Note: the PDK is modified. The flow below ran on ASAP7 with modified .lib files, in which the cells' delays, pin capacitances and power were randomly rescaled. The results are therefore not those of the original ASAP7. The other PDK files (.lef, .gds, wire RC) are unchanged.

$ cat src/rtl/silent_pkg.sv
// Shared types and constants for the silent_scheduler filter-pass launcher.
package silent_pkg;

    typedef enum logic [1:0] {
        IDLE   = 2'd0,
        LAUNCH = 2'd1,
        RUN    = 2'd2
    } state_e;

    // Cycles a pass needs beyond one per transducer.
    localparam int unsigned BUSY_MARGIN = 8;

    function automatic logic [7:0] sat_inc8(input logic [7:0] v);
        return (v == 8'hFF) ? v : v + 8'd1;
    endfunction

endpackage

$ cat src/rtl/silent_scheduler_sync_divider.sv
// Sync prescaler: passes one SYNC in every DIV+1 as a TICK, starting with the first.
module sync_divider
    import silent_pkg::*;
#(
    parameter int unsigned DIV_WIDTH = 8
) (
    input  logic                 CLK,
    input  logic                 RST,
    input  logic                 SYNC,
    input  logic [DIV_WIDTH-1:0] DIV,
    output logic                 TICK
);

    logic [DIV_WIDTH-1:0] cnt_q, cnt_d;

    always_comb begin
        cnt_d = cnt_q;
        TICK  = 1'b0;
        if (SYNC) begin
            if (cnt_q == '0) begin
                TICK  = 1'b1;
                cnt_d = DIV;
            end else begin
                cnt_d = cnt_q - 1'b1;
            end
        end
    end

    always_ff @(posedge CLK) begin
        if (RST) begin
            cnt_q <= '0;
        end else begin
            cnt_q <= cnt_d;
        end
    end

endmodule

$ cat src/rtl/silent_scheduler.sv
// Launches filter passes on prescaled SYNC ticks, tracks overruns and applies
// a shadowed step/enable configuration atomically at each pass start.
module silent_scheduler
    import silent_pkg::*;
#(
    parameter int unsigned WIDTH       = 13,
    parameter int unsigned DEPTH       = 249,
    parameter int unsigned BUSY_CYCLES = DEPTH + BUSY_MARGIN,
    parameter int unsigned DIV_WIDTH   = 8
) (
    input  logic                 CLK,
    input  logic                 RST,
    input  logic                 SYNC,
    input  logic [DIV_WIDTH-1:0] DIV,
    input  logic                 CFG_VALID,
    output logic                 CFG_READY,
    input  logic [WIDTH-1:0]     CFG_STEP,
    input  logic                 CFG_ENABLE,
    output logic                 START,
    output logic [WIDTH-1:0]     STEP,
    output logic                 ENABLE,
    output logic                 BUSY,
    output logic [7:0]           OVERRUN_CNT
);

    localparam int unsigned    BCW       = $clog2(BUSY_CYCLES + 1);
    localparam logic [BCW-1:0] BUSY_LOAD = BCW'(BUSY_CYCLES - 1);

    logic             tick;
    logic             launch;
    state_e           state_q, state_d;
    logic [BCW-1:0]   busy_cnt_q, busy_cnt_d;
    logic             pending_q, pending_d;
    logic [7:0]       overrun_q, overrun_d;
    logic             shadow_full_q, shadow_full_d;
    logic [WIDTH-1:0] shadow_step_q, shadow_step_d;
    logic             shadow_en_q, shadow_en_d;
    logic [WIDTH-1:0] step_q, step_d;
    logic             enable_q, enable_d;

    sync_divider #(
        .DIV_WIDTH (DIV_WIDTH)
    ) u_sync_divider (
        .CLK  (CLK),
        .RST  (RST),
        .SYNC (SYNC),
        .DIV  (DIV),
        .TICK (tick)
    );

    always_comb begin
        state_d       = state_q;
        busy_cnt_d    = busy_cnt_q;
        pending_d     = pending_q;
        overrun_d     = overrun_q;
        shadow_full_d = shadow_full_q;
        shadow_step_d = shadow_step_q;
        shadow_en_d   = shadow_en_q;
        step_d        = step_q;
        enable_d      = enable_q;
        launch        = 1'b0;

        // The busy count is loaded as LAUNCH is entered and runs through LAUNCH
        // and RUN, so BUSY spans exactly BUSY_CYCLES cycles including START.
        unique case (state_q)
            IDLE: begin
                if (tick || pending_q) begin
                    launch     = 1'b1;
                    state_d    = LAUNCH;
                    pending_d  = 1'b0;
                    busy_cnt_d = BUSY_LOAD;
                end
            end
            LAUNCH: begin
                state_d = RUN;
                if (busy_cnt_q != '0) begin
                    busy_cnt_d = busy_cnt_q - 1'b1;
                end
            end
            RUN: begin
                if (busy_cnt_q == '0) begin
                    state_d = IDLE;
                end else begin
                    busy_cnt_d = busy_cnt_q - 1'b1;
                end
            end
            default: state_d = IDLE;
        endcase

        if (tick && (state_q != IDLE)) begin
            pending_d = 1'b1;
            overrun_d = sat_inc8(overrun_q);
        end

        // A zero step would stall the filter, so it is promoted to 1 on capture.
        if (launch && shadow_full_q) begin
            step_d        = shadow_step_q;
            enable_d      = shadow_en_q;
            shadow_full_d = 1'b0;
        end else if (CFG_VALID && !shadow_full_q) begin
            shadow_step_d = (CFG_STEP == '0) ? WIDTH'(1) : CFG_STEP;
            shadow_en_d   = CFG_ENABLE;
            shadow_full_d = 1'b1;
        end
    end

    always_ff @(posedge CLK) begin
        if (RST) begin
            state_q       <= IDLE;
            busy_cnt_q    <= '0;
            pending_q     <= 1'b0;
            overrun_q     <= '0;
            shadow_full_q <= 1'b0;
            shadow_step_q <= WIDTH'(1);
            shadow_en_q   <= 1'b0;
            step_q        <= WIDTH'(1);
            enable_q      <= 1'b0;
        end else begin
            state_q       <= state_d;
            busy_cnt_q    <= busy_cnt_d;
            pending_q     <= pending_d;
            overrun_q     <= overrun_d;
            shadow_full_q <= shadow_full_d;
            shadow_step_q <= shadow_step_d;
            shadow_en_q   <= shadow_en_d;
            step_q        <= step_d;
            enable_q      <= enable_d;
        end
    end

    assign START       = (state_q == LAUNCH);
    assign BUSY        = (state_q != IDLE);
    assign CFG_READY   = !shadow_full_q;
    assign STEP        = step_q;
    assign ENABLE      = enable_q;
    assign OVERRUN_CNT = overrun_q;

endmodule

$ cat config.mk
export PLATFORM = asap7
export DESIGN_NAME = silent_scheduler
export DESIGN_NICKNAME = d
export VERILOG_FILES = /design/src/rtl/silent_pkg.sv /design/src/rtl/silent_scheduler_sync_divider.sv /design/src/rtl/silent_scheduler.sv
export SDC_FILE = /design/constraint.sdc
export NUM_CORES = 1
export LEC_CHECK = 0
export BUFFER_PORTS_ARGS = -buffer_cell BUFx2_ASAP7_75t_R
export CAP_MARGIN = 5
export CORE_MARGIN = 1
export CORE_UTILIZATION = 45
export CORNER = WC
export DETAILED_ROUTE_END_ITERATION = 8
export MAX_ROUTING_LAYER = M5
export PLACE_DENSITY = 0.67
export SLEW_MARGIN = 20
export SYNTH_ARGS = -nofsm -noshare
export SYNTH_HDL_FRONTEND = slang
export SYNTH_SLANG_ARGS = --single-unit
export WC_NLDM_LIB_FILES = /design/modified/asap7sc7p5t_AO_RVT_SS_nldm_211120.lib /design/modified/asap7sc7p5t_INVBUF_RVT_SS_nldm_220122.lib /design/modified/asap7sc7p5t_OA_RVT_SS_nldm_211120.lib /design/modified/asap7sc7p5t_SIMPLE_RVT_SS_nldm_211120.lib /design/modified/asap7sc7p5t_SEQ_RVT_SS_nldm_220123.lib
$ cat constraint.sdc
# times in ps, capacitances in fF
create_clock -name CLK -period 850 [get_ports CLK]
set_clock_uncertainty 10 [all_clocks]
set_input_delay 170 -clock CLK [delete_from_list [all_inputs] [get_ports CLK]]
set_output_delay 170 -clock CLK [all_outputs]
set_load 1 [all_outputs]
$ cat asap7_excerpts/config.mk
# Some lines of asap7/config.mk
# A value set with ?= is a default, which the design's own settings replace.
export DONT_USE_CELLS          = *x1p*_ASAP7* *xp*_ASAP7*
export DONT_USE_CELLS          += SDF* ICG*
export IO_PLACER_H             ?= M4
export IO_PLACER_V             ?= M5
export MIN_ROUTING_LAYER       ?= M2
export MIN_CLK_ROUTING_LAYER   ?= M4
export MAX_ROUTING_LAYER       ?= M7
$ cat asap7_excerpts/tech.lef
# Some lines of asap7/lef/asap7_tech_1x_201209.lef
LAYER M1
  TYPE ROUTING ;
  DIRECTION VERTICAL ;
  PITCH 0.036 ;
  WIDTH 0.018 ;
END M1
LAYER M2
  TYPE ROUTING ;
  DIRECTION HORIZONTAL ;
  WIDTH 0.018 ;
  PITCH 0.045 0.036 ;
END M2
LAYER M3
  TYPE ROUTING ;
  DIRECTION VERTICAL ;
  PITCH 0.036 ;
  WIDTH 0.018 ;
END M3
LAYER M4
  TYPE ROUTING ;
  DIRECTION HORIZONTAL ;
  PITCH 0.048 ;
  WIDTH 0.024 ;
END M4
LAYER M5
  TYPE ROUTING ;
  DIRECTION VERTICAL ;
  PITCH 0.048 ;
  WIDTH 0.024 ;
END M5
LAYER M6
  TYPE ROUTING ;
  DIRECTION HORIZONTAL ;
  PITCH 0.064 ;
  WIDTH 0.032 ;
END M6
LAYER M7
  TYPE ROUTING ;
  DIRECTION VERTICAL ;
  PITCH 0.064 ;
  WIDTH 0.032 ;
  TYPE ROUTING ;
  DIRECTION VERTICAL ;
END M7
# Some lines of asap7/lef/asap7sc7p5t_28_R_1x_220121a.lef
SITE asap7sc7p5t
  CLASS CORE ;
  SIZE 0.054 BY 0.270 ;
END asap7sc7p5t
$ cat asap7_excerpts/setRC.tcl
# Some lines of asap7/setRC.tcl
# kohm/um and fF/um, for estimates until the routed wires are extracted.
set_layer_rc -layer M2 -resistance 4.62311E-02 -capacitance 1.84542E-01
set_layer_rc -layer M3 -resistance 3.63251E-02 -capacitance 1.53955E-01
set_layer_rc -layer M4 -resistance 2.03083E-02 -capacitance 1.89434E-01
set_layer_rc -layer M5 -resistance 1.93005E-02 -capacitance 1.71593E-01
set_layer_rc -layer M6 -resistance 1.18619E-02 -capacitance 1.76146E-01
set_layer_rc -layer M7 -resistance 1.25311E-02 -capacitance 1.47030E-01
set_wire_rc -signal -resistance 3.23151E-02 -capacitance 1.73323E-01
set_wire_rc -clock -resistance 5.13971E-02 -capacitance 1.44549E-01
$ cat asap7_excerpts/modified/cells.lib
/* Modified .lib (not the original ASAP7 values) */
/* Excerpt of the modified library that the flow read. It holds, for a selection of cell families,
   the type with the most total area after synthesis of run 1. Some cells of the worst setup path
   after layout of run 1 are included. Some of that path's arcs have their delay table, with only
   the index points near the path's slews and loads. Where several tables fit an arc's edges, the
   slowest sets its delay; tables that set no delay on this path are left out. Further tables are
   examples, with their first few index points only. Units and nominal conditions, the same in each
   file, are given once. Other cells, attributes and tables are omitted. */
/* /design/modified/asap7sc7p5t_AO_RVT_SS_nldm_211120.lib (modified) */
library (asap7sc7p5t_AO_RVT_SS_nldm_211120) {
  delay_model : table_lookup;
  capacitive_load_unit (1,ff);
  leakage_power_unit : "1pW";
  time_unit : "1ps";
  voltage_unit : "1V";
  nom_voltage : 0.63;
  lu_table_template (delay_template_7x7_x1) {
    variable_1 : input_net_transition;
    variable_2 : total_output_net_capacitance;
  }
  cell (AO32x1_ASAP7_75t_R) {
    area : 0.11664;
    pin (Y) {
      direction : output;
      function : "(A1 * A2 * A3) + (B1 * B2)";
      timing () {
        related_pin : "A1";
        timing_sense : positive_unate;
        timing_type : combinational;
        when : "(A2 * A3 * B1 * !B2)";
        cell_rise (delay_template_7x7_x1) {
          index_1 ("40, 80");
          index_2 ("0.72, 1.44, 2.88");
          values ( \
            "43.3303, 49.2886, 59.6877", \
            "52.6572, 58.7926, 69.3989" \
          );
        }
      }
    }
    pin (A1) {
      direction : input;
      capacitance : 0.43429;
    }
    pin (A2) {
      direction : input;
      capacitance : 0.356054;
    }
    pin (A3) {
      direction : input;
      capacitance : 0.400973;
    }
    pin (B1) {
      direction : input;
      capacitance : 0.386315;
    }
    pin (B2) {
      direction : input;
      capacitance : 0.346977;
    }
  }
  cell (AOI211x1_ASAP7_75t_R) {
    area : 0.17496;
    leakage_power () {
      value : 2519.98;
    }
    pin (Y) {
      direction : output;
      function : "(!A1 * !B * !C) + (!A2 * !B * !C)";
    }
    pin (A1) {
      direction : input;
      capacitance : 0.70748;
    }
    pin (A2) {
      direction : input;
      capacitance : 0.783862;
    }
    pin (B) {
      direction : input;
      capacitance : 0.762708;
    }
    pin (C) {
      direction : input;
      capacitance : 0.8411;
    }
  }
}
/* /design/modified/asap7sc7p5t_INVBUF_RVT_SS_nldm_220122.lib (modified) */
library (asap7sc7p5t_INVBUF_RVT_SS_nldm_211120) {
  lu_table_template (delay_template_7x7_x1) {
    variable_1 : input_net_transition;
    variable_2 : total_output_net_capacitance;
  }
  cell (BUFx2_ASAP7_75t_R) {
    area : 0.0729;
    leakage_power () {
      value : 4582.74;
    }
    pin (Y) {
      direction : output;
      function : "A";
      timing () {
        related_pin : "A";
        timing_sense : positive_unate;
        timing_type : combinational;
        cell_rise (delay_template_7x7_x1) {
          index_1 ("5, 10, 20, 40");
          index_2 ("1.44, 2.88, 5.76, 11.52, 23.04");
          values ( \
            "15.3765, 18.714, 24.8002, 36.5699, 59.8603", \
            "16.5716, 19.9241, 25.9477, 37.7688, 61.0086", \
            "18.8351, 22.1574, 28.2491, 40.0239, 63.3345", \
            "23.1223, 26.4574, 32.5549, 44.2768, 67.5933" \
          );
        }
      }
    }
    pin (A) {
      direction : input;
      capacitance : 0.602735;
    }
  }
  cell (INVx1_ASAP7_75t_R) {
    area : 0.04374;
    leakage_power () {
      value : 1067.81;
    }
    pin (Y) {
      direction : output;
      function : "!A";
      timing () {
        related_pin : "A";
        timing_sense : negative_unate;
        timing_type : combinational;
        cell_rise (delay_template_7x7_x1) {
          index_1 ("5, 10");
          index_2 ("0.72, 1.44, 2.88");
          values ( \
            "6.16034, 9.06645, 14.8048", \
            "7.25741, 10.1836, 15.9285" \
          );
        }
      }
    }
    pin (A) {
      direction : input;
      capacitance : 0.746608;
    }
  }
}
/* /design/modified/asap7sc7p5t_OA_RVT_SS_nldm_211120.lib (modified) */
library (asap7sc7p5t_OA_RVT_SS_nldm_211120) {
  lu_table_template (delay_template_7x7_x1) {
    variable_1 : input_net_transition;
    variable_2 : total_output_net_capacitance;
  }
  power_lut_template (power_template_7x7_x1) {
    variable_1 : input_transition_time;
    variable_2 : total_output_net_capacitance;
  }
  cell (OA211x2_ASAP7_75t_R) {
    area : 0.11664;
    leakage_power () {
      value : 5836.27;
    }
    pin (Y) {
      direction : output;
      function : "(A1 * B * C) + (A2 * B * C)";
      timing () {
        related_pin : "C";
        timing_sense : positive_unate;
        timing_type : combinational;
        when : "(A1 * A2 * B)";
        cell_fall (delay_template_7x7_x1) {
          index_1 ("80, 160");
          index_2 ("1.44, 2.88");
          values ( \
            "45.5046, 48.9025", \
            "60.0424, 63.7087" \
          );
        }
      }
      internal_power () {
        related_pin : "C";
        when : "(!A1 * A2 * B)";
        rise_power (power_template_7x7_x1) {
          index_1 ("5, 10");
          index_2 ("1.44, 2.88");
          values ( \
            "0.253799, 0.26045", \
            "0.252606, 0.259276" \
          );
        }
      }
    }
    pin (A1) {
      direction : input;
      capacitance : 0.606374;
    }
    pin (A2) {
      direction : input;
      capacitance : 0.64508;
    }
    pin (B) {
      direction : input;
      capacitance : 0.489022;
    }
    pin (C) {
      direction : input;
      capacitance : 0.502709;
    }
  }
}
/* /design/modified/asap7sc7p5t_SIMPLE_RVT_SS_nldm_211120.lib (modified) */
library (asap7sc7p5t_SIMPLE_RVT_SS_nldm_211120) {
  lu_table_template (delay_template_7x7_x1) {
    variable_1 : input_net_transition;
    variable_2 : total_output_net_capacitance;
  }
  power_lut_template (power_template_7x7_x1) {
    variable_1 : input_transition_time;
    variable_2 : total_output_net_capacitance;
  }
  cell (AND3x1_ASAP7_75t_R) {
    area : 0.08748;
    leakage_power () {
      value : 2593.42;
    }
    pin (Y) {
      direction : output;
      function : "(A * B * C)";
    }
    pin (A) {
      direction : input;
      capacitance : 0.740702;
    }
    pin (B) {
      direction : input;
      capacitance : 0.69003;
    }
    pin (C) {
      direction : input;
      capacitance : 0.688963;
    }
  }
  cell (AND4x2_ASAP7_75t_R) {
    area : 0.11664;
    pin (Y) {
      direction : output;
      function : "(A * B * C * D)";
      timing () {
        related_pin : "A";
        timing_sense : positive_unate;
        timing_type : combinational;
        cell_rise (delay_template_7x7_x1) {
          index_1 ("20, 40");
          index_2 ("5.76, 11.52");
          values ( \
            "67.3817, 86.9753", \
            "72.7975, 92.3669" \
          );
        }
      }
    }
    pin (A) {
      direction : input;
      capacitance : 0.745089;
    }
    pin (B) {
      direction : input;
      capacitance : 0.688696;
    }
    pin (C) {
      direction : input;
      capacitance : 0.683797;
    }
    pin (D) {
      direction : input;
      capacitance : 0.707655;
    }
  }
  cell (NAND2x1_ASAP7_75t_R) {
    area : 0.08748;
    leakage_power () {
      value : 1315.67;
    }
    pin (Y) {
      direction : output;
      function : "(!A) + (!B)";
      timing () {
        related_pin : "B";
        timing_sense : negative_unate;
        timing_type : combinational;
        cell_fall (delay_template_7x7_x1) {
          index_1 ("40, 80, 160, 320");
          index_2 ("5.76, 11.52, 23.04");
          values ( \
            "33.9547, 53.421, 92.4472", \
            "44.1912, 64.3314, 103.326", \
            "58.9987, 84.9241, 124.628", \
            "77.9118, 113.001, 166.571" \
          );
        }
      }
      internal_power () {
        related_pin : "B";
        rise_power (power_template_7x7_x1) {
          index_1 ("5, 10, 20");
          index_2 ("0.72, 1.44");
          values ( \
            "0.287991, 0.296999", \
            "0.276164, 0.287443", \
            "0.266979, 0.273063" \
          );
        }
      }
    }
    pin (A) {
      direction : input;
      capacitance : 1.07288;
    }
    pin (B) {
      direction : input;
      capacitance : 1.07236;
    }
  }
  cell (NOR2x1_ASAP7_75t_R) {
    area : 0.08748;
    leakage_power () {
      value : 1839.44;
    }
    pin (Y) {
      direction : output;
      function : "(!A * !B)";
      timing () {
        related_pin : "A";
        timing_sense : negative_unate;
        timing_type : combinational;
        cell_rise (delay_template_7x7_x1) {
          index_1 ("5, 10");
          index_2 ("0.72, 1.44, 2.88");
          values ( \
            "8.50627, 11.3428, 16.954", \
            "9.50185, 12.3595, 17.9937" \
          );
        }
      }
    }
    pin (A) {
      direction : input;
      capacitance : 1.24107;
    }
    pin (B) {
      direction : input;
      capacitance : 1.26146;
    }
  }
  cell (OR3x1_ASAP7_75t_R) {
    area : 0.08748;
    leakage_power () {
      value : 1670.42;
    }
    pin (Y) {
      direction : output;
      function : "(A) + (B) + (C)";
      timing () {
        related_pin : "A";
        timing_sense : positive_unate;
        timing_type : combinational;
        cell_rise (delay_template_7x7_x1) {
          index_1 ("5, 10, 20");
          index_2 ("0.72, 1.44, 2.88");
          values ( \
            "17.9032, 22.4388, 31.1298", \
            "19.5263, 24.0841, 32.8161", \
            "22.7631, 27.2967, 35.9294" \
          );
        }
      }
    }
    pin (A) {
      direction : input;
      capacitance : 0.620572;
    }
    pin (B) {
      direction : input;
      capacitance : 0.57732;
    }
    pin (C) {
      direction : input;
      capacitance : 0.577909;
    }
  }
  cell (XNOR2x2_ASAP7_75t_R) {
    area : 0.16038;
    leakage_power () {
      value : 6723.92;
    }
    pin (Y) {
      direction : output;
      function : "(A * B) + (!A * !B)";
      timing () {
        related_pin : "A";
        timing_sense : positive_unate;
        timing_type : combinational;
        when : "B";
        cell_rise (delay_template_7x7_x1) {
          index_1 ("5, 10, 20");
          index_2 ("1.44, 2.88");
          values ( \
            "26.7475, 31.6838", \
            "27.8575, 32.7955", \
            "30.0453, 34.9743" \
          );
        }
      }
    }
    pin (A) {
      direction : input;
      capacitance : 1.26307;
    }
    pin (B) {
      direction : input;
      capacitance : 1.20231;
    }
  }
}
/* /design/modified/asap7sc7p5t_SEQ_RVT_SS_nldm_220123.lib (modified) */
library (asap7sc7p5t_SEQ_RVT_SS_nldm_220123) {
  lu_table_template (delay_template_7x7) {
    variable_1 : input_net_transition;
    variable_2 : total_output_net_capacitance;
  }
  power_lut_template (passive_power_template_7x1) {
    variable_1 : input_transition_time;
  }
  cell (DFFHQNx1_ASAP7_75t_R) {
    area : 0.2916;
    leakage_power () {
      value : 5005.7;
    }
    pin (QN) {
      direction : output;
      function : "IQN";
      timing () {
        related_pin : "CLK";
        timing_sense : non_unate;
        timing_type : rising_edge;
        cell_rise (delay_template_7x7) {
          index_1 ("5, 10");
          index_2 ("0.72, 1.44, 2.88");
          values ( \
            "59.2484, 65.8198, 76.5802", \
            "60.8024, 67.3694, 78.1349" \
          );
        }
      }
    }
    pin (CLK) {
      direction : input;
      capacitance : 0.482369;
      internal_power () {
        when : "(!D * !QN)";
        fall_power (passive_power_template_7x1) {
          index_1 ("5, 10");
          values ( \
            "0.636336, 0.633371" \
          );
        }
      }
    }
    pin (D) {
      direction : input;
      capacitance : 0.566704;
    }
    ff (IQN,IQNN) {
      clocked_on : "CLK";
      next_state : "!D";
    }
  }
}
Results with the modified .lib:
## Word-level counts from Yosys, hierarchy flattened

Index checks and enable logic that the tools add are counted.

| storage, ports and cells | value |
|---|---|
| flip-flop bits (word level) | 57 |
| input port bits | 26 |
| output and inout port bits | 25 |
| word-level logic and storage cells | 58 |

| operators by class | value |
|---|---|
| $add $sub $neg | 3 |
| equal/unequal tests | 7 |
| mux-type cells | 16 |
| bitwise logic cells | 2 |
| reductions and logical operators | 20 |

Operator list:

| operator | count |
|---|---|
| 9-bit two-way mux | 3 |
| 9-bit one-hot mux with 3 select lines | 1 |
| 13-bit zero test | 1 |
| 13-bit two-way mux | 1 |
| 9-bit zero test | 1 |
| 9-bit nonzero test | 1 |
| 9-bit by 1-bit subtractor with 9-bit output, second input constant | 1 |
| 8-bit by 1-bit adder with 8-bit output, second input constant | 1 |
| 8-bit == test, second input constant | 1 |
| 8-bit zero test | 1 |
| 8-bit two-way mux | 1 |
| 2-bit AND reduction | 4 |
| 8-bit by 1-bit subtractor with 8-bit output, second input constant | 1 |
| 1-bit two-way mux | 7 |
| 2-bit inequality test, second input constant | 3 |
| 2-bit one-hot mux with 3 select lines | 1 |
| 2-bit nonzero test | 3 |
| 2-bit two-way mux | 2 |
| 4-bit AND reduction | 1 |
| 1-bit logical AND | 3 |
| 3-bit nonzero test | 1 |
| 2-bit by 1-bit == test with 1-bit output, second input constant | 1 |
| 2-bit == test, second input constant | 1 |
| 2-bit zero test | 1 |
| other kinds (5) | 6 |

## Depth between registers and ports, before layout

Gate-level depths: netlist of run 1.

| depth | value |
|---|---|
| depth in word-level cells | 9 |
| gate-level depth with buffers | 6 |
| gate-level depth less buffers | 5 |

## Modules after synthesis

A second synthesis of run 1 with hierarchy kept.

| unflattened totals | value |
|---|---|
| cells, all modules | 290 |
| area total of the unflattened synthesis | 38.491 um^2 |

By module, submodules not included:

| module | instances | cells each | area an instance (um^2) | sequential area each (um^2) |
|---|---|---|---|---|
| silent_scheduler | 1 | 247 | 32.601 | 14.288 |
| sync_divider | 1 | 43 | 5.890 | 2.333 |

## Least setup slack after synthesis of run 1

Ideal clock, no wire load.

| timing path | value |
|---|---|
| path type | input to register |
| from | input port SYNC |
| to | register step_q[5], in the netlist STEP[5] |
| setup time | 23.3 ps |
| arrival | 381.4 ps |
| data required time | 816.7 ps |
| setup slack | 435.3 ps |
| stages on the path | 6 |
| path buffers | 2 |
| path through | AND4x2 AO32x1 BUFx2 BUFx2 AO21x1 OA211x2 |

| between the ends | value |
|---|---|
| cells in the longest elaborated chain, start to end | 5 |

RTL lines:

| element | RTL line | RTL |
|---|---|---|
| start, declared | silent_scheduler.sv:13 | `input logic SYNC,` |
| 1-bit two-way mux | silent_scheduler_sync_divider.sv:19 | `if (SYNC) begin` |
| 1-bit logical OR | silent_scheduler.sv:67 | `if (tick \|\| pending_q) begin` |
| 1-bit two-way mux | silent_scheduler.sv:67 |  |
| 1-bit two-way mux | silent_scheduler.sv:65 | `unique case (state_q)` |
| 1-bit logical AND | silent_scheduler.sv:96 | `if (launch && shadow_full_q) begin` |
| end signal, assigned | silent_scheduler.sv:126 | `step_q <= step_d;` |
| end, declared | silent_scheduler.sv:38 | `logic [WIDTH-1:0] step_q, step_d;` |

No other way between the ends.
A chain may end at the register's enable or synchronous reset.

## Worst setup path after layout of run 1

| timing path | value |
|---|---|
| from | input port SYNC |
| to | register shadow_full_q |

| between the ends | value |
|---|---|
| cells in the longest elaborated chain, start to end | 6 |

RTL lines:

| element | RTL line | RTL |
|---|---|---|
| 1-bit two-way mux | silent_scheduler_sync_divider.sv:19 |  |
| 1-bit logical OR | silent_scheduler.sv:67 |  |
| 1-bit two-way mux | silent_scheduler.sv:67 |  |
| 1-bit two-way mux | silent_scheduler.sv:65 |  |
| 1-bit logical AND | silent_scheduler.sv:96 |  |
| 2-bit OR reduction (no line) | n/a |  |
| end signal, assigned | silent_scheduler.sv:123 | `shadow_full_q <= shadow_full_d;` |
| end, declared | silent_scheduler.sv:35 | `logic shadow_full_q, shadow_full_d;` |

No other way between the ends.

## Cells and area after synthesis of run 1, for the excerpt's cell types

Instances and area:

| library cell | count | total area (um^2) |
|---|---|---|
| DFFHQNx1 | 57 | 16.621 |
| OA211x2 | 31 | 3.616 |
| NAND2x1 | 26 | 2.274 |
| INVx1 | 47 | 2.056 |
| AOI211x1 | 10 | 1.750 |
| AND3x1 | 14 | 1.225 |
| BUFx2 | 14 | 1.021 |
| NOR2x1 | 9 | 0.787 |
| OR3x1 | 8 | 0.700 |
| AO32x1 | 3 | 0.350 |
| XNOR2x2 | 2 | 0.321 |
| AND4x2 | 2 | 0.233 |
| types not in the excerpt (22) | 85 | 9.783 |
| all cells | 308 | 40.737 |

## Slew, load and delay along the final worst setup path of run 1

With extracted wires. A load is pins plus wire; the timer also models wire resistance, so a delay can differ from the table's value at that load.

| launch | value |
|---|---|
| path type | input to register |
| input arrival | 170.0 ps |

Arcs:

| library cell | timing arc | transitions | wire delay to the input (ps) | input transition (ps) | fanout | output load (fF) | arc delay (ps) |
|---|---|---|---|---|---|---|---|
| BUFx2 | A->Y | rise->rise | 0.1 | 0.2 | 4 | 4.03 | 19.8 |
| AND4x2 | A->Y | rise->rise | 0.4 | 22.4 | 7 | 5.96 | 68.4 |
| AO32x1 | A1->Y | rise->rise | 0.8 | 56.8 | 1 | 0.64 | 46.6 |
| BUFx2 | A->Y | rise->rise | 0.0 | 20.2 | 26 | 20.17 | 54.2 |
| NAND2x1 | B->Y | rise->fall | 2.4 | 101.6 | 14 | 10.79 | 66.5 |
| OA211x2 | C->Y | fall->fall | 0.4 | 95.7 | 1 | 0.74 | 46.7 |

| at the end point | value |
|---|---|
| arrival | 476.2 ps |
| data required time | 893.5 ps |
| setup slack | 417.2 ps |

Results with the modified .lib:
==> results.json, run 1 <==
{
  "drt-wirelength-per-cell_um": 1.67,
  "drive_gt1_share_pct": 38.9,
  "diodes": 0,
  "p_leak_uw": 1.12,
  "finalSetupViolCount": 0,
  "crit_chain": "BUFx2, AND4x2, AO32x1, BUFx2, NAND2x1, OA211x2",
  "cp-end-kind": "flip-flop",
  "critPathRequiredTime_ps": 893,
  "die_w_um": 11.5,
  "cpMostUsedCell": "BUFx2",
  "cts-buffers-inserted": 9,
  "die-area_um2": 133,
  "vias_per_cell": 6.55,
  "cts_root_buf": "BUFx2",
  "synth-warning-count": 1,
  "power_density_nw_per_um2": 6070,
  "wirelength_um": 714,
  "hold_slack_ps": 67.0,
  "io_pins": 51,
  "hold_class": "reg -> reg",
  "drv_slew": 0,
  "r2r-start": "u_sync_divider.cnt_q[1]",
  "critPathKind": "in -> reg",
  "final_cells": 428,
  "synth_cells": 308,
  "cts_sinks": 57,
  "cts_buffer_depth": 2,
  "grt_max_degree": 54,
  "drcViolationCount": 0,
  "grt_pass1_wl_um": 1160,
  "yosysTopAreaCellShare_pct": 40.8,
  "m4_wirelength_um": 34,
  "startpoint_type": "primary input",
  "vdd_ir_drop_max_mv": 1.44,
  "dp_hpwl_um": 485,
  "antenna_left": 0,
  "synth_seq_cells": 57,
  "dr.pass1.iters": 3,
  "max_freq_mhz": 2310,
  "fin_crit_sh_pct": 50.9,
  "syn_to_final_growth_pct": 15.5,
  "cts_tree": "done",
  "yosysSeqAreaShare_pct": 40.8,
  "die_h_um": 11.5,
  "clk_latency_ps": 60,
  "rsz0062_at_grt": "false",
  "critical_path.top_delay_family": "simple AND/OR/NAND/NOR gates",
  "cts_setup_buffers": 0,
  "first_global_vias": 2641,
  "max_cap_viol_count": 0,
  "slew_headroom_pct": 38.7,
  "ys_types": 34,
  "final_util_pct": 54.2,
  "startpoint": "SYNC",
  "clkSlewWorstSetupHoldPaths_ps": 35,
  "grt_usage_pct": 8.62,
  "io_buffers": 50,
  "post_cts_resized": 0,
  "finalSetupTns_ps": 0,
  "dp_cells": 412,
  "wl_m3_um": 330,
  "max_stage_delay_ps": 68,
  "vias": 2802,
  "crit_buf_inv": 2,
  "fp-row-count": 34,
  "m2_length_um": 317,
  "place_congestion": 0.548,
  "finalCriticalPeriod_ps": 433,
  "final_common_cell": "BUFx2",
  "yosysTopAreaCell": "DFFHQNx1",
  "initial_core_util_pct": 47.0,
  "crit_path_top_delay_cell": "AND4x2",
  "synth_area_leaders": "DFFHQNx1 41%, OA211x2 8.9%, NAND2x1 5.6%",
  "arrival_ps": 476,
  "cts.htree.levels": 3,
  "nets": 381,
  "crit_fanout": 26,
  "grt_overflow": 0,
  "core_um2": 86.8,
  "drt_iter0_markers": 110,
  "layout_common_cells": "61 x BUFx2, 57 x DFFHQNx1, 46 x INVx1",
  "hold_buffers": 0,
  "finalPower_uw": 286,
  "finalHoldViolCount": 0,
  "synth_nets": 334,
  "syn_avg_cell_area_um2": 0.132,
  "worst_pin_slew_ps": 196,
  "status": "finished clean",
  "synthesis.area_um2": 40.7,
  "hp-start": "STEP[0]"
}
-- report_power, final --
group	leakage, µW	switching, µW	internal (µW)
clock network	0.0677	27.9	24.2
logic	0.815	53.5	55.8
registers	0.242	12.1	111
total	1.12	93.5	191
-- registers in the layout, summed over array words and instances (netlist names) --
signal / cells
ENABLE: 1
OVERRUN_CNT: 8
u_sync_divider.cnt_q: 8
shadow_en_q: 1
pending_q: 1
shadow_full_q: 1
STEP: 13
shadow_step_q: 13
busy_cnt_q: 9
state_q: 2
-- per-stage QoR --
step / instance area [µm²] / setup slack, ps
global route: 47.0 / 406
floorplan: 40.7 / 435
CTS: 47.0 / 415
detailed placement: 45.3 / 352
finish: 47.0 / 417
global placement: 45.3 / 355
-- final timing paths --
check / to / slack, ps / depth (start not counted)
worst max-delay path: shadow_full_q / 417 / 6
worst min-delay path: STEP[0] / 67 / 3
worst max register to register: shadow_full_q / 431 / 5
worst min register to register: STEP[0] / 67 / 3
-- cell families after synthesis --
family	count (synthesis)	share of synthesized area [%]
buffers and inverters	63	7.98
flip-flops	57	40.8
AND/OR/NAND/NOR	91	22.1
AO/OA/AOI/OAI	94	27.9
XOR/XNOR	3	1.18
-- worst reg2reg max path: stages (launching register included) --
cell and delay (ps):
DFFHQNx1 104, AND4x2 83, AO32x1 47, BUFx2 54
NAND2x1 69, OA211x2 47
-- synthesized netlist by cell type --
library cell and instances:
OA21x2 16, BUFx3 2, OA31x2 1, AND5x1 3
OR4x2 1, AO31x2 4, OR3x2 1, AOI211x1 10
AND4x1 5, AOI21x1 4, NOR3x1 3, NAND2x1 26
XOR2x2 1, AND4x2 2, NAND3x1 2, AO21x2 1
BUFx2 14, OR3x1 8, OR2x2 2, AO32x1 3
AO21x1 18, OA211x2 31, NOR2x1 9, INVx1 47
DFFHQNx1 57, OR5x1 1, AND3x4 1, AND5x2 1
AND3x1 14, OAI21x1 5, AND2x2 7, OR4x1 5
XNOR2x2 2, OAI22x1 1
-- final cells by class --
class                           instances  area (µm²)
Clock inverter                          4       0.277
Sequential cell                        57        16.6
Timing Repair Buffer                   52        3.79
Fill cell                             483        39.7
Inverter                               47        2.07
Clock buffer                           12        1.44
Multi-Input combinational cell        188        20.9
Tap cell                               68        1.98
-- layer usage --
layer  share of wire (%)  GRT usage [%]
M7                     0              -
M6                     0              -
M5                   4.3           2.97
M4                   4.8           1.70
M3                    46           12.4
M2                    44           15.4
(Power assumes the default switching activity.)
==> run 2: changes to the inputs <==
--- a/config.mk
+++ b/config.mk
@@ -5,6 +5,7 @@
 export SDC_FILE = /design/constraint.sdc
 export NUM_CORES = 1
 export LEC_CHECK = 0
+export ABC_AREA = 1
 export BUFFER_PORTS_ARGS = -buffer_cell BUFx2_ASAP7_75t_R
 export CAP_MARGIN = 5
 export CORE_MARGIN = 1
@@ -12,7 +13,7 @@
 export CORNER = WC
 export DETAILED_ROUTE_END_ITERATION = 8
 export MAX_ROUTING_LAYER = M5
-export PLACE_DENSITY = 0.67
+export PLACE_DENSITY = 0.7
 export SLEW_MARGIN = 20
 export SYNTH_ARGS = -nofsm -noshare
 export SYNTH_HDL_FRONTEND = slang
==> constraint.sdc (replaced) <==
# times in ps, capacitances in fF
create_clock -name CLK -period 370 [get_ports CLK]
set_clock_uncertainty 10 [all_clocks]
set_input_delay 74 -clock CLK [delete_from_list [all_inputs] [get_ports CLK]]
set_output_delay 74 -clock CLK [all_outputs]
set_load 1 [all_outputs]
Results with the modified .lib:
==> run 2 against run 1 <==
Compared with the run above:
- register-to-register slack worse by 380 ps
- clock power up 110%
- via count down 0.54%
- routed wire length down 5.6%
- global-route usage down 0.31 points
- combinational power rose to 2.8 times the previous value
- cell area up 5.6%
- non-clock buffer count up 6
- total power up 140%
- die area up 3.7%
==> results.json, run 2 <==
{
  "status": "finished clean",
  "place_congestion": 0.580,
  "antenna_left": 0,
  "hp-start": "RST",
  "vias": 2787,
  "final_cells": 479,
  "clk_latency_ps": 60,
  "wl_m3_um": 309,
  "cts_root_buf": "BUFx2",
  "finalCriticalPeriod_ps": 319,
  "cts_tree": "done",
  "wirelength_um": 674,
  "pre_cts_ws_ps": 54.6,
  "synth_cells": 344,
  "yosysTopAreaCell": "DFFHQNx1",
  "final_util_pct": 54.4,
  "slew_headroom_pct": 60.3,
  "fin_area_um2": 49.7,
  "ys.flop_type": "DFFHQNx1",
  "cts_sinks": 57,
  "hold_class": "in -> reg",
  "crit_fanout": 5,
  "finalSetupViolCount": 0,
  "yosysTopAreaCellShare_pct": 39.1,
  "hold_buffers": 0,
  "cp-end-kind": "primary output",
  "m2_length_um": 290,
  "die_w_um": 11.7,
  "p_leak_uw": 1.25,
  "placed_cell_area_um2": 48.1,
  "startpoint": "state_q[0]",
  "critPathRequiredTime_ps": 286,
  "core_um2": 91.3,
  "grt_overflow": 0,
  "m4_wirelength_um": 46,
  "grt_pass1_wl_um": 1150,
  "syn_to_final_growth_pct": 16.8,
  "cts_setup_buffers": 0,
  "startpoint_type": "flip-flop",
  "dp_hpwl_um": 511,
  "drive_gt1_share_pct": 45.5,
  "yosysSeqAreaShare_pct": 39.1,
  "r2r-start": "u_sync_divider.cnt_q[0]",
  "power_density_nw_per_um2": 14000,
  "io_buffers": 50,
  "vdd_ir_drop_max_mv": 4.36,
  "grt_usage_pct": 8.31,
  "diodes": 0,
  "arrival_ps": 235,
  "die_h_um": 11.7,
  "drv_slew": 0,
  "fp-row-count": 35,
  "max_cap_viol_count": 0,
  "synth-warning-count": 1,
  "synth_area_leaders": "DFFHQNx1 39%, OA21x2 20%, NOR2x1 9.7%",
  "layout_common_cells": "84 x OA21x2, 66 x INVx1, 66 x BUFx2",
  "synth_seq_cells": 57,
  "drt-wirelength-per-cell_um": 1.41,
  "first_global_vias": 2776,
  "synthesis.area_um2": 42.5,
  "critical_path.top_delay_family": "flip-flops",
  "grt_max_degree": 21,
  "cts_buffer_depth": 2,
  "syn_avg_cell_area_um2": 0.124,
  "post_cts_resized": 0,
  "worst_pin_slew_ps": 127,
  "synth_nets": 370,
  "async_flop_share_pct": 0,
  "crit_buf_inv": 3,
  "fin_crit_sh_pct": 86.3,
  "ys_types": 22,
  "final_common_cell": "OA21x2",
  "nets": 430,
  "clkSlewWorstSetupHoldPaths_ps": 32,
  "drcViolationCount": 0,
  "vias_per_cell": 5.82,
  "finalSetupTns_ps": 0,
  "crit_path_top_delay_cell": "DFFHQNx1",
  "synth.most_common_cell": "OA21x2",
  "cts.htree.levels": 3,
  "dr.pass1.iters": 3,
  "dp_cells": 463,
  "synthTopCellsByCount": "84 x OA21x2, 67 x INVx1, 57 x DFFHQNx1",
  "crit_chain": "INVx1, NOR2x1, INVx2, BUFx2",
  "io_pins": 51,
  "drt_iter0_markers": 23,
  "critPathKind": "reg -> out",
  "rsz0062_at_grt": "false",
  "max_freq_mhz": 3130,
  "cts-buffers-inserted": 9,
  "layout_setup_ws_ps": 50.9,
  "max_stage_delay_ps": 87,
  "initial_core_util_pct": 46.6,
  "die-area_um2": 137,
  "finalHoldViolCount": 0
}
run 2: cell count changes in the layout (fill, tap and decap cells not counted), sizes merged, moves of 7 or more:
cell    previous run  this run
OA211             31         4
AOI211            10         0
NOR2               9        48
OAI21              5        21
OA21              16        84
AND4               7         0
NAND2             26        19
BUF               64        71
INV               51        73
AND3              15         3
OR3                9         0
AO21              19         1
run 2: final cells by class:
| type | instances | area (µm²) |
|---|---|---|
| Clock buffer | 13 | 1.34 |
| Sequential cell | 57 | 16.6 |
| Tap cell | 70 | 2.04 |
| Clock inverter | 3 | 0.219 |
| Inverter | 70 | 3.12 |
| Timing Repair Buffer | 58 | 4.32 |
| Multi-Input combinational cell | 208 | 22.0 |
| Fill cell | 510 | 41.7 |
run 2: report_power, final:
group          internal [µW]  leakage [µW]  switching, µW
sequential               260         0.244           22.8
combinational            146         0.947            156
clock                   49.6        0.0575           58.2
run 2: metal layers:
metal  part of all wire [%]  global-route usage (%)  vias up
M5                      4.0                    2.37        0
M6                        0                       -        0
M2                       43                    13.9     1436
M7                        0                       -        -
M4                      6.8                    2.76       31
M1                        -                       -     1214
M3                       46                    12.2      106
run 2: worst paths after layout:
check	slack, ps	endpoint	depth (start not counted)
setup reg to reg	52	STEP[11]	8
setup / recovery	51	BUSY	4
hold / removal	12	OVERRUN_CNT[7]	2
hold reg to reg	62	STEP[12]	2
run 2: worst register-to-register path: stages, from the launching register on:
cell      delay [ps]
DFFHQNx1          97
NAND2x2           42
NOR2x2            19
NAND2x2           23
OAI21x1           20
NAND2x2           19
BUFx3             32
OA21x2            24
OA21x2            16
run 2: per-stage QoR:
stage / power, µW / hold WS (ps)
after floorplan: 566 / 56.9
after global placement: 592 / 63.0
after detailed placement: 594 / 62.4
after CTS: 697 / 10.1
after global routing: 715 / 9.04
final: 694 / 12.1
run 2: logic make-up after synthesis:
kind of cell | after synthesis | share of synthesized area [%]
buffers and inverters | 79 | 9.18
and+or+nand+nor | 80 | 18.6
AOI/OAI and AO/OA | 121 | 30.5
xor gates and xnor gates | 7 | 2.64
DFF | 57 | 39.1
==> run 3: changes to the inputs <==
==> constraint.sdc (replaced) <==
# times in ps, capacitances in fF
create_clock -name CLK -period 281 [get_ports CLK]
set_clock_uncertainty 10 [all_clocks]
set_input_delay 56.2 -clock CLK [delete_from_list [all_inputs] [get_ports CLK]]
set_output_delay 56.2 -clock CLK [all_outputs]
set_load 1 [all_outputs]
Results with the modified .lib:
==> run 3 against run 2 <==
Compared with the run above:
- final cell count rose by 11%
- sequential power rose by 28%
- critical path depth did not move
- largest power group unchanged
==> results.json, run 3 (synthesis gave the netlist of run 2 again) <==
{
  "status": "finished clean",
  "place_congestion": 0.592,
  "slew_headroom_pct": 77.5,
  "final_common_cell": "BUFx2",
  "clkSlewWorstSetupHoldPaths_ps": 33,
  "grt_pass1_wl_um": 1220,
  "diodes": 0,
  "fillCellCount": 484,
  "startpoint_type": "flip-flop",
  "hp-start": "CFG_STEP[4]",
  "vias": 3054,
  "die_h_um": 11.7,
  "drt_iter0_markers": 34,
  "max_freq_mhz": 3670,
  "first_global_vias": 3013,
  "cts_tree": "done",
  "layout_setup_ws_ps": 8.16,
  "vias_per_cell": 5.75,
  "power_density_nw_per_um2": 17800,
  "core_um2": 91.3,
  "worst_pin_slew_ps": 72.0,
  "pre_cts_ws_ps": 2.96,
  "die-area_um2": 137,
  "crit_fanout": 5,
  "initial_core_util_pct": 46.6,
  "io_buffers": 50,
  "clk_latency_ps": 58,
  "cts_buffer_depth": 2,
  "die_w_um": 11.7,
  "r2r-start": "u_sync_divider.cnt_q[0]",
  "syn_to_final_growth_pct": 26.7,
  "nets": 482,
  "drive_gt1_share_pct": 52.5,
  "grt_usage_pct": 8.76,
  "drv_slew": 0,
  "placed_cell_area_um2": 50.3,
  "finalSetupTns_ps": 0,
  "final_util_pct": 59.0,
  "drcViolationCount": 0,
  "startpoint": "state_q[1]",
  "dr.pass1.iters": 3,
  "cts-buffers-inserted": 9,
  "critPathRequiredTime_ps": 215,
  "dp_hpwl_um": 544,
  "fp-row-count": 35,
  "cts_sinks": 57,
  "fin_crit_sh_pct": 97.1,
  "drt-wirelength-per-cell_um": 1.35,
  "grt_overflow": 0,
  "finalCriticalPeriod_ps": 273,
  "p_leak_uw": 1.45,
  "cts.htree.levels": 3,
  "finalSetupViolCount": 0,
  "finalHoldViolCount": 0,
  "arrival_ps": 207,
  "wirelength_um": 718,
  "hold_class": "in -> reg",
  "antenna_left": 0,
  "grt_max_degree": 22,
  "io_pins": 51,
  "max_cap_viol_count": 0,
  "cts_root_buf": "BUFx2",
  "critPathKind": "reg -> out",
  "vdd_ir_drop_max_mv": 6.58,
  "fin_area_um2": 53.9,
  "cp-end-kind": "primary output",
  "layout_common_cells": "108 x BUFx2, 84 x OA21x2, 65 x INVx1"
}
-- run 3: cell count changes in the layout (fill, tap and decap cells not counted) --
cell,change
BUFx2,+42
BUFx3,+5
BUFx6f,+3
INVx3,+2
NOR2x1,-2
NOR2x2,+2
BUFx4f,+1
BUFx5,+1
BUFx8,-1
INVx1,-1
INVx2,+1
INVx4,-1
NAND2x1,-1
NAND2x2,+1
-- run 3: final timing paths --
check / endpoint / slack (ps) / cells past startpoint
worst max register to register: STEP[9] / 10 / 8
worst min register to register: STEP[1] / 61 / 2
worst max-delay path: BUSY / 8 / 4
worst min-delay path: shadow_step_q[4] / 9 / 2
-- run 3: critical path, stage by stage (launching register included) --
cell and delay (ps):
DFFHQNx1 76, INVx1 19, NOR2x1 15, INVx2 18
BUFx2 21
-- run 3: stage by stage --
step | hold slack [ps] | power [µW] | cells
floorplan | 39.1 | 746 | 344
global placement | 61.2 | 808 | 488
detailed placement | 61.4 | 812 | 488
CTS | 0.872 | 942 | 516
global route | 4.49 | 985 | 531
finish | 8.51 | 957 | 531
-- run 3: what timing repair did --
item                                    in CTS  in global routing
hold endpoints to repair                    10                  3
endpoints found under the setup margin       1                 29
hold buffers                                10                  3
setup buffers                                3                 12
pin swaps                                    0                  7
gates resized for setup                      0                  4
-- run 3: power breakdown --
| part | switching (µW) | internal (µW) | total, µW |
|---|---|---|---|
| Sequential | 19.6 | 343 | 363 |
| Combinational | 230 | 230 | 461 |
| Clock | 77.3 | 56.7 | 134 |
| Total | 326 | 630 | 957 |
-- run 3: area by class of cell --
class / count / area (µm²) / area share (%)
repair buffers: 110 / 8.49 / 15.7
clock buffers: 12 / 1.17 / 2.16
clock inverters: 4 / 0.277 / 0.514
inverters: 70 / 3.13 / 5.81
multi-input cells: 208 / 22.2 / 41.2
flip-flops and latches: 57 / 16.6 / 30.8
well taps: 70 / 2.04 / 3.79
-- run 3: routing by layer --
metal / up-vias / routed length, µm / track usage, %
M7: - / 0 / -
M6: 0 / 0 / -
M5: 0 / 28 / 2.62
M4: 31 / 49 / 2.59
M3: 101 / 338 / 13.3
M2: 1604 / 301 / 14.4
M1: 1318 / - / -
